==> config.mk <==
export PLATFORM = asap7
export DESIGN_NAME = ddma_send_arbiter
export DESIGN_NICKNAME = d
export VERILOG_FILES = /design/src/rtl/ddma_send_arbiter.sv
export SDC_FILE = /design/constraint.sdc
export NUM_CORES = 1
export LEC_CHECK = 0
export BUFFER_PORTS_ARGS = -buffer_cell BUFx2_ASAP7_75t_R
export CAP_MARGIN = 10
export CORE_MARGIN = 1
export CORE_UTILIZATION = 38
export CORNER = WC
export DETAILED_ROUTE_END_ITERATION = 8
export MAX_ROUTING_LAYER = M5
export PLACE_DENSITY = 0.69
export SYNTH_ARGS = -nofsm -noshare
export SYNTH_HDL_FRONTEND = slang
export SYNTH_SLANG_ARGS = --single-unit
==> constraint.sdc <==
# times in ps, capacitances in fF
create_clock -name clock -period 1250 [get_ports clock]
set_input_delay 125 -clock clock [delete_from_list [all_inputs] [get_ports clock]]
set_output_delay 125 -clock clock [all_outputs]
set_load 1 [all_outputs]
==> src/rtl/ddma_send_arbiter.sv <==
// rtl/ddma_send_arbiter.sv - round-robin arbiter/sequencer for the shared DDMA send channel
//
// Purpose: picks one of NUM_REQ requesters in round-robin order, latches its
// descriptor, drives the DDMA send command, waits for acknowledge and for the
// engine to go idle, then reports completion to the owning requester.
//
// Optional feature: define DDMA_ARB_TIMEOUT_EN to build a 32-bit watchdog that
// aborts a transfer stuck in ISSUE/RELEASE for TIMEOUT_CYCLES cycles and pulses
// req_error_out for the owner. Without it, req_error_out is tied to 0.
//
// Ports:
//   clock          sole clock, rising edge
//   reset          asynchronous active-low reset
//   req_valid_in   per-requester request level
//   req_dest_in    packed per-requester destination addresses
//   req_addr_in    packed per-requester source addresses
//   req_size_in    packed per-requester sizes in bytes
//   req_grant_out  one-hot pulse when a descriptor is latched
//   req_done_out   one-hot pulse on completion
//   req_error_out  one-hot pulse on watchdog expiry
//   send_dest_out / send_addr_out / send_size_out  latched descriptor to DDMA
//   send_cmd_out   send command level
//   send_busy_in   DDMA send engine not idle
//   send_ack_in    DDMA send acknowledge
//   owner_out      index of current or last granted requester
//   busy_out       high while not IDLE
module ddma_send_arbiter #(
   parameter int NUM_REQ        = 4,
   parameter int MEMORY_WIDTH   = 32,
   parameter int TIMEOUT_CYCLES = 65535
) (
   input  logic                              clock,
   input  logic                              reset,
   input  logic [NUM_REQ-1:0]                req_valid_in,
   input  logic [NUM_REQ*MEMORY_WIDTH-1:0]   req_dest_in,
   input  logic [NUM_REQ*MEMORY_WIDTH-1:0]   req_addr_in,
   input  logic [NUM_REQ*MEMORY_WIDTH-1:0]   req_size_in,
   output logic [NUM_REQ-1:0]                req_grant_out,
   output logic [NUM_REQ-1:0]                req_done_out,
   output logic [NUM_REQ-1:0]                req_error_out,
   output logic [MEMORY_WIDTH-1:0]           send_dest_out,
   output logic [MEMORY_WIDTH-1:0]           send_addr_out,
   output logic [MEMORY_WIDTH-1:0]           send_size_out,
   output logic                              send_cmd_out,
   input  logic                              send_busy_in,
   input  logic                              send_ack_in,
   output logic [$clog2(NUM_REQ)-1:0]        owner_out,
   output logic                              busy_out
);

   localparam int OW = $clog2(NUM_REQ);

   typedef enum logic [1:0] {
      ST_IDLE    = 2'd0,
      ST_ISSUE   = 2'd1,
      ST_RELEASE = 2'd2
   } state_t;

   state_t                    state_q, state_d;
   logic [MEMORY_WIDTH-1:0]   dest_q, dest_d;
   logic [MEMORY_WIDTH-1:0]   addr_q, addr_d;
   logic [MEMORY_WIDTH-1:0]   size_q, size_d;
   logic [OW-1:0]             owner_q, owner_d;
   logic [OW-1:0]             last_owner_q, last_owner_d;
   logic [NUM_REQ-1:0]        grant_q, grant_d;
   logic [NUM_REQ-1:0]        done_q, done_d;
   logic                      cmd_q, cmd_d;
   // Set for the cycle after a size-0 grant; completion is reported then
   // without involving the DDMA, and no new grant is made in that cycle.
   logic                      zero_pend_q, zero_pend_d;

`ifdef DDMA_ARB_TIMEOUT_EN
   logic [31:0]               wd_q, wd_d;
   logic [NUM_REQ-1:0]        error_q, error_d;
   logic                      wd_expire;
`endif

   // Unpacked views of the packed descriptor buses.
   logic [MEMORY_WIDTH-1:0]   dest_arr [NUM_REQ];
   logic [MEMORY_WIDTH-1:0]   addr_arr [NUM_REQ];
   logic [MEMORY_WIDTH-1:0]   size_arr [NUM_REQ];

   for (genvar g = 0; g < NUM_REQ; g++) begin : g_unpack
      assign dest_arr[g] = req_dest_in[g*MEMORY_WIDTH +: MEMORY_WIDTH];
      assign addr_arr[g] = req_addr_in[g*MEMORY_WIDTH +: MEMORY_WIDTH];
      assign size_arr[g] = req_size_in[g*MEMORY_WIDTH +: MEMORY_WIDTH];
   end

   // Round-robin pick: first valid requester starting just after last_owner,
   // wrapping; the last candidate examined is last_owner itself.
   logic                      pick_found;
   logic [OW-1:0]             pick_idx;
   logic [OW-1:0]             cand_idx;
   int                        cand;

   always_comb begin
      pick_found = 1'b0;
      pick_idx   = '0;
      cand       = 0;
      cand_idx   = '0;
      for (int i = 1; i <= NUM_REQ; i++) begin
         cand     = (int'(last_owner_q) + i) % NUM_REQ;
         cand_idx = OW'(cand);
         if (!pick_found && req_valid_in[cand_idx]) begin
            pick_found = 1'b1;
            pick_idx   = cand_idx;
         end
      end
   end

`ifdef DDMA_ARB_TIMEOUT_EN
   // Counter value after this cycle's increment has reached the limit.
   assign wd_expire = (wd_q + 32'd1) >= 32'(TIMEOUT_CYCLES);
`endif

   always_comb begin
      state_d      = state_q;
      dest_d       = dest_q;
      addr_d       = addr_q;
      size_d       = size_q;
      owner_d      = owner_q;
      last_owner_d = last_owner_q;
      grant_d      = '0;
      done_d       = '0;
      cmd_d        = cmd_q;
      zero_pend_d  = 1'b0;
`ifdef DDMA_ARB_TIMEOUT_EN
      wd_d         = wd_q;
      error_d      = '0;
`endif
      unique case (state_q)
         ST_IDLE: begin
            if (zero_pend_q) begin
               done_d[owner_q] = 1'b1;
               last_owner_d    = owner_q;
            end else if (pick_found) begin
               dest_d             = dest_arr[pick_idx];
               addr_d             = addr_arr[pick_idx];
               size_d             = size_arr[pick_idx];
               owner_d            = pick_idx;
               grant_d[pick_idx]  = 1'b1;
               if (size_arr[pick_idx] != '0) begin
                  state_d = ST_ISSUE;
                  cmd_d   = 1'b1;
`ifdef DDMA_ARB_TIMEOUT_EN
                  wd_d    = '0;
`endif
               end else begin
                  zero_pend_d = 1'b1;
               end
            end
         end
         ST_ISSUE: begin
            // Acknowledge is accepted even if busy was never seen high.
            if (send_ack_in) begin
               cmd_d   = 1'b0;
               state_d = ST_RELEASE;
            end
`ifdef DDMA_ARB_TIMEOUT_EN
            wd_d = wd_q + 32'd1;
            if (wd_expire) begin
               cmd_d            = 1'b0;
               error_d[owner_q] = 1'b1;
               last_owner_d     = owner_q;
               state_d          = ST_IDLE;
            end
`endif
         end
         ST_RELEASE: begin
            if (!send_ack_in && !send_busy_in) begin
               done_d[owner_q] = 1'b1;
               last_owner_d    = owner_q;
               state_d         = ST_IDLE;
            end
`ifdef DDMA_ARB_TIMEOUT_EN
            else if (wd_expire) begin
               error_d[owner_q] = 1'b1;
               last_owner_d     = owner_q;
               state_d          = ST_IDLE;
            end
            wd_d = wd_q + 32'd1;
`endif
         end
         default: begin
            state_d = ST_IDLE;
            cmd_d   = 1'b0;
         end
      endcase
   end

   always_ff @(posedge clock or negedge reset) begin
      if (!reset) begin
         state_q      <= ST_IDLE;
         dest_q       <= '0;
         addr_q       <= '0;
         size_q       <= '0;
         owner_q      <= '0;
         last_owner_q <= OW'(NUM_REQ - 1);
         grant_q      <= '0;
         done_q       <= '0;
         cmd_q        <= 1'b0;
         zero_pend_q  <= 1'b0;
      end else begin
         state_q      <= state_d;
         dest_q       <= dest_d;
         addr_q       <= addr_d;
         size_q       <= size_d;
         owner_q      <= owner_d;
         last_owner_q <= last_owner_d;
         grant_q      <= grant_d;
         done_q       <= done_d;
         cmd_q        <= cmd_d;
         zero_pend_q  <= zero_pend_d;
      end
   end

`ifdef DDMA_ARB_TIMEOUT_EN
   always_ff @(posedge clock or negedge reset) begin
      if (!reset) begin
         wd_q    <= '0;
         error_q <= '0;
      end else begin
         wd_q    <= wd_d;
         error_q <= error_d;
      end
   end

   assign req_error_out = error_q;
`else
   // The limit only matters when the watchdog is built.
   logic unused_timeout_cfg;
   assign unused_timeout_cfg = ^32'(TIMEOUT_CYCLES);

   assign req_error_out = '0;
`endif

   assign req_grant_out = grant_q;
   assign req_done_out  = done_q;
   assign send_dest_out = dest_q;
   assign send_addr_out = addr_q;
   assign send_size_out = size_q;
   assign send_cmd_out  = cmd_q;
   assign owner_out     = owner_q;
   assign busy_out      = (state_q != ST_IDLE);

endmodule

-- Word level (Yosys, flattened, before mapping)
Cells that the tools add are included.
- output and inout bits: 112
- register bits after elaboration: 112
- word-level logic and storage cells: 106
- reduce and logical (&&, ||, !) cells: 19
- multiplexer cells: 53
- bitwise gates (word level): 3
- magnitude comparators: 9
- eq/ne operators: 8
- $add $sub $neg: 4
- operators by type and width (operator ; number):
    binary-select mux 32 bit (select 2 bit) ; 3
    2-to-1 mux 32 bit ; 6
    nonzero test 32 bit ; 1
    2-to-1 mux 2 bit ; 11
    2-to-1 mux 4 bit ; 5
    less-than comparator 2 x 3 -> 1 bit, second input constant ; 6
    2-to-1 mux 1 bit ; 18
    != test 2 bit, second input constant ; 6
    AND reduction 5 bit ; 2
    binary-select mux 1 bit (select 2 bit) ; 4
    one-hot mux 4 bit (2 select lines) ; 1
    logical AND 1 bit ; 6
    one-hot mux 2 bit (3 select lines) ; 1
    AND reduction 3 bit ; 2
    zero test 1 bit ; 5
    adder 2 x 1 -> 2 bit, second input constant ; 2
    adder 2 bit, second input constant ; 2
    demux 1 bit (select 2 bit) ; 2
    >= comparator 2 x 1 -> 1 bit, second input constant ; 2
    one-hot mux 2 bit (2 select lines) ; 1
    nonzero test 2 bit ; 2
    >= comparator 3 bit, second input constant ; 1
    inverter 2 -> 3 bit ; 1
    one-hot mux 1 bit (3 select lines) ; 1
    other kinds (4) ; 5

-- Longest topological paths before layout
Gate-level depths: netlist (run 1).
- depth after elaboration: 22
- gate-level depth with buffers: 12

-- Least setup slack after synthesis (run 1)
Ideal clock, no wire load.
- path kind: input to register
- start: input port req_valid_in[0]
- end: register cmd_q (netlist: send_cmd_out)
- arrival: 613.9 ps
- buffers on the path: 2
- slack: 623.1 ps
- stages: 11
- cell sequence: INVx1 AO221x2 NAND2x1 BUFx3 BUFx2 AND3x1 OR4x1 OR3x1 OR4x1 OR5x1 AO221x1
- longest elaborated chain between the ends: 19
- elaborated cells on any way between the ends: 30
- RTL lines (element ; line ; source):
    start, declared ; 34 ; input logic [NUM_REQ-1:0] req_valid_in,
    binary-select mux 1 bit (select 2 bit) ; 104 ; if (!pick_found && req_valid_in[cand_idx]) begin
    2-to-1 mux 1 bit (implied by the code) ; 104 ;
    2-to-1 mux 1 bit ; 104 ;
    zero test 1 bit ; 104 ;
    logical AND 1 bit ; 104 ;
    2-to-1 mux 1 bit ; 104 ;
    zero test 1 bit ; 104 ;
    logical AND 1 bit ; 104 ;
    [... 2 more ...] ; -- ;
    logical AND 1 bit ; 104 ;
    2-to-1 mux 2 bit ; 104 ;
    inverter 2 -> 3 bit (implied by the code) ; 142 ; if (size_arr[pick_idx] != '0) begin
    binary-select mux 32 bit (select 2 bit) ; 142 ;
    2-to-1 mux 32 bit (implied by the code) (2 in series) ; 142 ;
    nonzero test 32 bit ; 142 ;
    != test 2 bit (no source line) ; -- ;
    AND reduction 5 bit (no source line) * ; -- ;
    end signal, assigned ; 212 ; cmd_q <= cmd_d;
    end, declared ; 67 ; logic cmd_q, cmd_d;
Every way passes the cells marked *; elsewhere a longest branch is shown, timed or not. The select of a mux whose other input is x is not followed.
A chain may end at the register's enable or synchronous reset.

-- Final worst setup path (run 1)
- start: register last_owner_q[0]
- end: register cmd_q (netlist: send_cmd_out)
- longest elaborated chain between the ends: 20
- elaborated cells on any way between the ends: 34
- RTL lines (element ; line ; source):
    start, declared ; 64 ; logic [OW-1:0] last_owner_q, last_owner_d;
    start signal, assigned ; 198 ; last_owner_q <= OW'(NUM_REQ - 1);
    start signal, assigned ; 209 ; last_owner_q <= last_owner_d;
    adder 2 x 1 -> 2 bit ; 102 ; cand = (int'(last_owner_q) + i) % NUM_REQ;
    binary-select mux 1 bit (select 2 bit) ; 104 ;
    2-to-1 mux 1 bit (implied by the code) ; 104 ;
    2-to-1 mux 1 bit ; 104 ;
    zero test 1 bit ; 104 ;
    logical AND 1 bit ; 104 ;
    2-to-1 mux 1 bit ; 104 ;
    zero test 1 bit ; 104 ;
    [... 3 more ...] ; -- ;
    logical AND 1 bit ; 104 ;
    2-to-1 mux 2 bit ; 104 ;
    inverter 2 -> 3 bit (implied by the code) ; 142 ;
    binary-select mux 32 bit (select 2 bit) ; 142 ;
    2-to-1 mux 32 bit (implied by the code) (2 in series) ; 142 ;
    nonzero test 32 bit ; 142 ;
    != test 2 bit (no source line) ; -- ;
    AND reduction 5 bit (no source line) * ; -- ;
Marked as above.

==> implementation parameters, run 1 <==
Parameter                              Value

Run status
  Run status ... complete, no violations

Routing
  Final WL ... 4128 um
  Via Count ... approximately 12,000
  Total DRC errors in the routed layout ... 0
  Remaining antenna violation count after routing ... 0
  Wire length on M4 ... ~730 um
  Number of detailed-route iterations in the first pass ... 5
  Wl on M2 ... around 1300 um
  Wire length per cell after detailed routing ... 2.545 um
  Drt initial violations ... about 440
  Vias per inst ... 7.307
  Wire length on M3 ... approximately 1700 um

Setup path
  Setup crit start kind ... register
  Launch point of the critical path ... last_owner_q[0]$_DFFE_PN1P_
  Setup Crit Path Kind ... reg -> reg
  Cell count of the worst reg-to-reg path ... 10
  Arrival time of the worst setup path ... 988 ps
  Kind of end point of the critical path ... register
  Register-to-Register Setup Slack ... 358 ps
  Req. time, crit path ... ~1300 ps
  Worst reg2reg endpoint ... send_cmd_out$_DFFE_PN0P_
  Reg-to-reg startpoint ... last_owner_q[0]$_DFFE_PN1P_
  Largest fanout on the critical path ... 50

Layout
  Final #Nets ... approximately 1,900
  Final Instance Count excl. Fillers ... roughly 1,600
  Area growth from synthesis to layout ... 33.80%
  Most common cell after layout, fill and taps aside ... BUFx2
  Most frequent cells in the layout ... BUFx2 (502), AO21x1 (163), INVx1 (115)
  FILL cells ... around 1,800
  Antenna cells ... 0
  Design area ... roughly 160 um2
  Fraction of layout cells with a size suffix above 1 ... 0.4899

Floorplanning
  Placeable core area ... between 300 and 400 um2
  Overall die area ... approximately 390 um2
  Die span in y ... 19.86 um
  Effective utilization at floorplan ... 0.3876
  Number of primary I/O pins ... 504
  Floorplan die width ... about 20 um
  Number of placement rows ... 65

Yosys
  Syn Inst Count ... ~950
  Area share of the largest cell type after synthesis ... 0.3503
  Commonest register cell after synthesis ... DFFASRHQNx1
  Number of warnings printed during yosys synthesis ... 1
  Async set-or-reset flop fraction in the synthesized netlist ... 1.000
  Post-Synthesis Mean Instance Area ... 0.1280 um2
  Number of different library cells in the post-synthesis netlist ... 29
  Post-synthesis sequential element count ... ~110
  Area of the mapped netlist ... between 100 and 150 um2
  Top post-synthesis cells by area ... DFFASRHQNx1 (35%), AO21x1 (12%), AO221x1 (11%)
  Sequential area share after synthesis ... 0.3503
  Leading area contributor after synthesis ... DFFASRHQNx1

Global route
  Global routing usage on M4 ... 0.07208
  GR Util M3 ... 0.2260
  Via count of the first global-routing pass ... 11,145
  Pin count of the biggest net entering global routing ... 91
  Global-route wire length before repair ... roughly 6000 um
  Global Route Usage Sum ... 0.1580
  M2 capacity usage during global routing ... 0.2537
  Total global routing overflow ... 0
  Global route hottest layer ... M2

STA
  Number of setup violations in the final report ... 0
  Upper clock frequency limit ... between 1000 and 1500 MHz
  Final cycle utilization of the critical path ... 0.7135
  Max transition margin ... 0.1261
  Pins Over Slew Limit ... 0
  Post-layout minimum cycle time ... 891.9 ps
  Clock Skews ... 7.747 ps
  Tightest Pin Transition ... 279.7 ps
  Total negative slack ... 0 ps
  Final Hold Viols ... 0
  Unrepaired setup endpoints after global routing ... no
  Worst slack on hold paths ... ~43 ps

Run
  Max-cap violations ... 0

Placement
  Final RePlAce weighted congestion ... 0.6532
  Port Buffer Count ... between 400 and 500
  Placement Cell Area ... between 150 and 200 um2
  HPWL after DPL ... around 3200 um
  Post-placement cell count ... 1,606

Clocking
  Cts bufs inserted ... 9
  Buffer cell driving the clock tree root ... BUFx4
  CTS Hold Bufs ... 0
  Clock slew at the register clock pins of the worst setup and hold paths ... 48 ps
  Maximum buffer depth of the clock tree ... 2
  TritonCTS clock tree ... done
  Level count of the clock H-tree ... 3
  Clk Latency, worst-skew pair ... around 100 ps
  Total clock sinks ... 112
  Number of buffers added for setup after CTS ... 0
  Resized cells post-CTS ... 0

Pwr
  Max IR drop VDD ... between 1 and 1.5 mV
  Total power draw ... between 0.6 and 0.7 mW
  Leakage ... 1540 nW
  Total power per unit cell area ... 4045 nW/um2

Min path
  Worst Hold Class ... in -> async
[synth_stat cells (all sizes together), types with 12 or more instances]
master / number
AO221: 91
OA21: 43
AND2: 102
OA211: 28
OR4: 12
AO22: 16
DFFASRHQN: 112
INV: 115
AND3: 107
AO21: 163
BUF: 96
AO211: 24
[through the flow]
step | setup slack (ps) | utilization
2_1_floorplan | 623.1 | -
3_3_place_gp | 341.0 | 0.5119
4_1_cts | 372.0 | 0.5186
3_5_place_dp | 332.1 | 0.5119
5_1_grt | 347.6 | 0.5186
6_report | 358.1 | 0.5186
[how the worst max path moves through the flow]
| stage | to | depth (start not counted) |
|---|---|---|
| floorplan | send_cmd_out$_DFFE_PN0P_ | 11 |
| global placement | send_cmd_out$_DFFE_PN0P_ | 11 |
| detailed placement | send_cmd_out$_DFFE_PN0P_ | 11 |
| CTS | send_cmd_out$_DFFE_PN0P_ | 10 |
| global route | send_cmd_out$_DFFE_PN0P_ | 10 |
| finish | send_cmd_out$_DFFE_PN0P_ | 10 |
[routing by layer]
layer,part of all wire,vias up
M7,0,-
M6,0,0
M5,0.073,0
M4,0.18,262
M3,0.42,1132
M2,0.33,6075
M1,-,4383
[report_power, final]
part	internal, mW	switching [mW]	total (mW)	leakage, nW
Clock	0.0188	0.0284	0.0472	32.5
Sequential	0.145	0.0137	0.159	269
Combinational	0.231	0.218	0.450	1240
[registers in the layout, indices dropped and copies added (netlist names)]
register / count
owner_out: 2
send_dest_out: 32
send_addr_out: 32
req_done_out: 4
req_grant_out: 4
send_size_out: 32
send_cmd_out: 1
state_q: 2
zero_pend_q: 1
last_owner_q: 2
[worst max-delay path, stage by stage (launching register included)]
cell and delay, ps:
DFFASRHQNx1 123, NAND2x1 37, OA22x2 99, NAND2x1 125, BUFx5 112, AO221x1 69
AO22x1 44, OR5x1 66, OR4x1 60, OR5x1 78, AO221x1 53
[area by class of cell]
type	count	area, um2	share of cell area
tie	116	5.074	0.03128
multi-input combinational	622	66.22	0.4083
sequential	112	42.46	0.2618
inverter	115	5.030	0.03101
clock inverter	4	0.6124	0.003776
timing repair buffer	511	37.53	0.2314
tap	130	3.791	0.02337
clock buffer	12	1.473	0.009079
[kinds of logic (layout without fill, tap and decap cells)]
family	Yosys count	after routing	share of synthesized area
and+or+nand+nor	251	251	0.1855
other	2	116	0.0007217
DFF	112	112	0.3503
buffers and inverters	211	642	0.1027
AOI/OAI and AO/OA	371	371	0.3608
Power figures use the tool's default switching activity.
==> inputs of run 2 (changes only) <==
--- a/config.mk
+++ b/config.mk
@@ -12,7 +12,7 @@
 export CORNER = WC
 export DETAILED_ROUTE_END_ITERATION = 8
 export MAX_ROUTING_LAYER = M5
-export PLACE_DENSITY = 0.69
+export PLACE_DENSITY = 0.72
 export SYNTH_ARGS = -nofsm -noshare
 export SYNTH_HDL_FRONTEND = slang
 export SYNTH_SLANG_ARGS = --single-unit
==> constraint.sdc (replaced) <==
# times in ps, capacitances in fF
create_clock -name clock -period 780 [get_ports clock]
set_input_delay 78 -clock clock [delete_from_list [all_inputs] [get_ports clock]]
set_output_delay 78 -clock clock [all_outputs]
set_load 1 [all_outputs]
==> implementation parameters, run 2 (same netlist as run 1, synthesis figures left out) <==
Parameter                              Value

Setup path
  Kind of end point of the critical path ... register
  Chain of cells forming the critical path ... NAND2x1 > OA211x2 > OAI21x1 > BUFx5 > AO211x2 > AO22x1 > OR5x1 > OR4x1 > OR5x1 > AO221x1
  Cell count of the worst reg-to-reg path ... 10 (unchanged)
  Capturing instance or port of the critical path ... send_cmd_out$_DFFE_PN0P_
  Launch point of the critical path ... last_owner_q[0]$_DFFE_PN1P_
  Req. time, crit path ... 872 ps (-474 ps)
  Worst path depth ... 10 (unchanged)
  Crit path max-delay cell type ... DFFASRHQNx1
  Register-to-Register Setup Slack ... 87 ps (-271 ps)
  Worst reg2reg endpoint ... send_cmd_out$_DFFE_PN0P_
  Setup crit start kind ... register
  Worst path bufs/invs ... 1 (unchanged)
  Peak per-stage delay on the critical path ... 123 ps (-3 ps)
  Crit path top cell by count ... OR5x1
  Dominant delay contributor by cell family on the critical path ... simple AND/OR/NAND/NOR gates
  Arrival time of the worst setup path ... 785 ps (-203 ps)
  Largest fanout on the critical path ... 28 (-44%)
  Reg-to-reg startpoint ... last_owner_q[0]$_DFFE_PN1P_
  Setup Crit Path Kind ... reg -> reg

Floorplanning
  Die span in y ... 19.86 um (unchanged)
  Effective utilization at floorplan ... 0.3876 (unchanged)
  Number of primary I/O pins ... 504 (unchanged)
  Floorplan die width ... 19.86 um (unchanged)
  Overall die area ... 394.4 um2 (unchanged)
  Number of placement rows ... 65 (unchanged)
  Placeable core area ... 312.7 um2 (unchanged)

Clocking
  TritonCTS clock tree ... done
  CTS Hold Bufs ... 31 (+31)
  Resized cells post-CTS ... 0 (unchanged)
  Maximum buffer depth of the clock tree ... 2 (unchanged)
  Number of buffers added for setup after CTS ... 0 (unchanged)
  Cts bufs inserted ... 9 (unchanged)
  Level count of the clock H-tree ... 3 (unchanged)
  Clk Latency, worst-skew pair ... 100 ps (about the same)
  Total clock sinks ... 112 (unchanged)
  Clock slew at the register clock pins of the worst setup and hold paths ... 50 ps (+2 ps)
  Buffer cell driving the clock tree root ... BUFx4

STA
  Tightest Pin Transition ... 296.0 ps (+16.38 ps)
  Number of setup violations in the final report ... 0 (unchanged)
  Total negative slack ... 0 ps (unchanged)
  Final cycle utilization of the critical path ... 0.8883 (+0.1748)
  Pins Over Slew Limit ... 0 (unchanged)
  Setup slack after layout ... 87.09 ps (-271.0 ps)
  Clock Skews ... 8.925 ps (+1.179 ps)
  Upper clock frequency limit ... 1443 MHz (+29%)
  Final Hold Viols ... 0 (unchanged)
  Unrepaired setup endpoints after global routing ... no
  Max transition margin ... 0.07489 (-0.05118)
  Post-layout minimum cycle time ... 692.9 ps (-199.0 ps)

Routing
  Via Count ... 12,226 (+3.2%)
  Number of detailed-route iterations in the first pass ... 4 (-1)
  Wl on M2 ... 1320 um (-1.9%)
  Final WL ... 4140 um (+0.29%)
  Vias per inst ... 7.343 (+0.49%)
  Total DRC errors in the routed layout ... 0 (unchanged)
  Remaining antenna violation count after routing ... 0 (unchanged)
  Drt initial violations ... 383 (-12%)
  Wire length on M4 ... 732 um (+0.27%)
  Wire length on M3 ... 1795 um (+2.7%)
  Wire length per cell after detailed routing ... 2.486 um (-2.3%)

Global route
  Via count of the first global-routing pass ... 11,291 (+1.3%)
  Total global routing overflow ... 0 (unchanged)
  Global Route Usage Sum ... 0.1582 (+0.0002239)
  Global-route wire length before repair ... 6049 um (+0.97%)
  Pin count of the biggest net entering global routing ... 101 (+11%)

Placement
  Worst slack at placement ... 101.0 ps (-231.2 ps)
  Port Buffer Count ... 499 (unchanged)
  Final RePlAce weighted congestion ... 0.6585 (+0.81%)
  HPWL after DPL ... 3182 um (-1.5%)

Layout
  Final #Nets ... 1,925 (+2.4%)
  Most frequent cells in the layout ... BUFx2 (545), AO21x1 (163), INVx1 (115)
  Multi-input combinational cell area ... 66.22 um2 (unchanged)
  Area taken by flip-flops and latches ... 42.46 um2 (unchanged)
  Fraction of layout cells with a size suffix above 1 ... 0.5042 (+0.01429)
  FILL cells ... 1,735 (-3.1%)
  Antenna cells ... 0 (unchanged)
  Most common cell after layout, fill and taps aside ... BUFx2
  Area growth from synthesis to layout ... 36.17%

Pwr
  Max IR drop VDD ... 2.111 mV (+76%)
  Total power per unit cell area ... 6338 nW/um2 (+57%)
  Switching share of power ... 0.3977 (+0.001889)
  Pint ... 0.6286 mW (+59%)
  Sequential share of power ... 0.244 (+0.002)
  Total net switching power ... 0.4161 mW (+60%)
  Clk network pwr share ... 0.061 (-0.011)
  Share of power burned in combinational logic ... 0.695 (+0.009)
  Leakage ... 1580 nW (+2.6%)

Min path
  Worst Hold Class ... in -> async

Run
  Max-cap violations ... 0 (unchanged)

Run status
  Run status ... complete, no violations
[run 2: area by class of cell]
class                           instances  area share
Clock buffer                           10    0.006802
Tap cell                              130     0.02297
Sequential cell                       112      0.2572
Tie cell                              116     0.03074
Clock inverter                          3    0.001413
Inverter                              115     0.03047
Multi-Input combinational cell        622      0.4012
Timing Repair Buffer                  557      0.2492
[run 2: worst min path at each step]
stage,endpoint,slack [ps]
2_1_floorplan,last_owner_q[0]$_DFFE_PN1P_,35
3_3_place_gp,send_addr_out[1]$_DFFE_PN0P_,102
3_5_place_dp,send_dest_out[16]$_DFFE_PN0P_,102
4_1_cts,send_dest_out[10]$_DFFE_PN0P_,0.6
5_1_grt,send_dest_out[9]$_DFFE_PN0P_,19
6_report,send_dest_out[9]$_DFFE_PN0P_,21
[run 2: power groups by stage]
stage	sequential, mW	combinational (mW)	clock, mW
global placement	0.258	0.715	0
finish	0.255	0.727	0.0638
detailed placement	0.259	0.719	0
floorplan	0.255	0.575	0
global route	0.258	0.759	0.0693
CTS	0.255	0.724	0.0651
[run 2: through the flow]
step,util,hold slack (ps),area (um2),total power [mW],instances
2_1_floorplan,-,35.16,126.2,0.8294,1061
3_3_place_gp,0.5141,102.2,160.8,0.9728,1612
3_5_place_dp,0.5141,102.3,160.8,0.9789,1612
4_1_cts,0.5257,0.5647,164.4,1.044,1656
5_1_grt,0.5278,19.17,165.1,1.087,1665
6_report,0.5278,21.39,165.1,1.046,1665
[run 2: metal layers]
metal | vias to the layer above | share of wire | global-route usage
M5 | 0 | 0.070 | 0.04600
M4 | 277 | 0.18 | 0.05947
M6 | 0 | 0 | -
M2 | 6204 | 0.32 | 0.2685
M3 | 1273 | 0.43 | 0.2256
M1 | 4472 | - | -
M7 | - | 0 | -
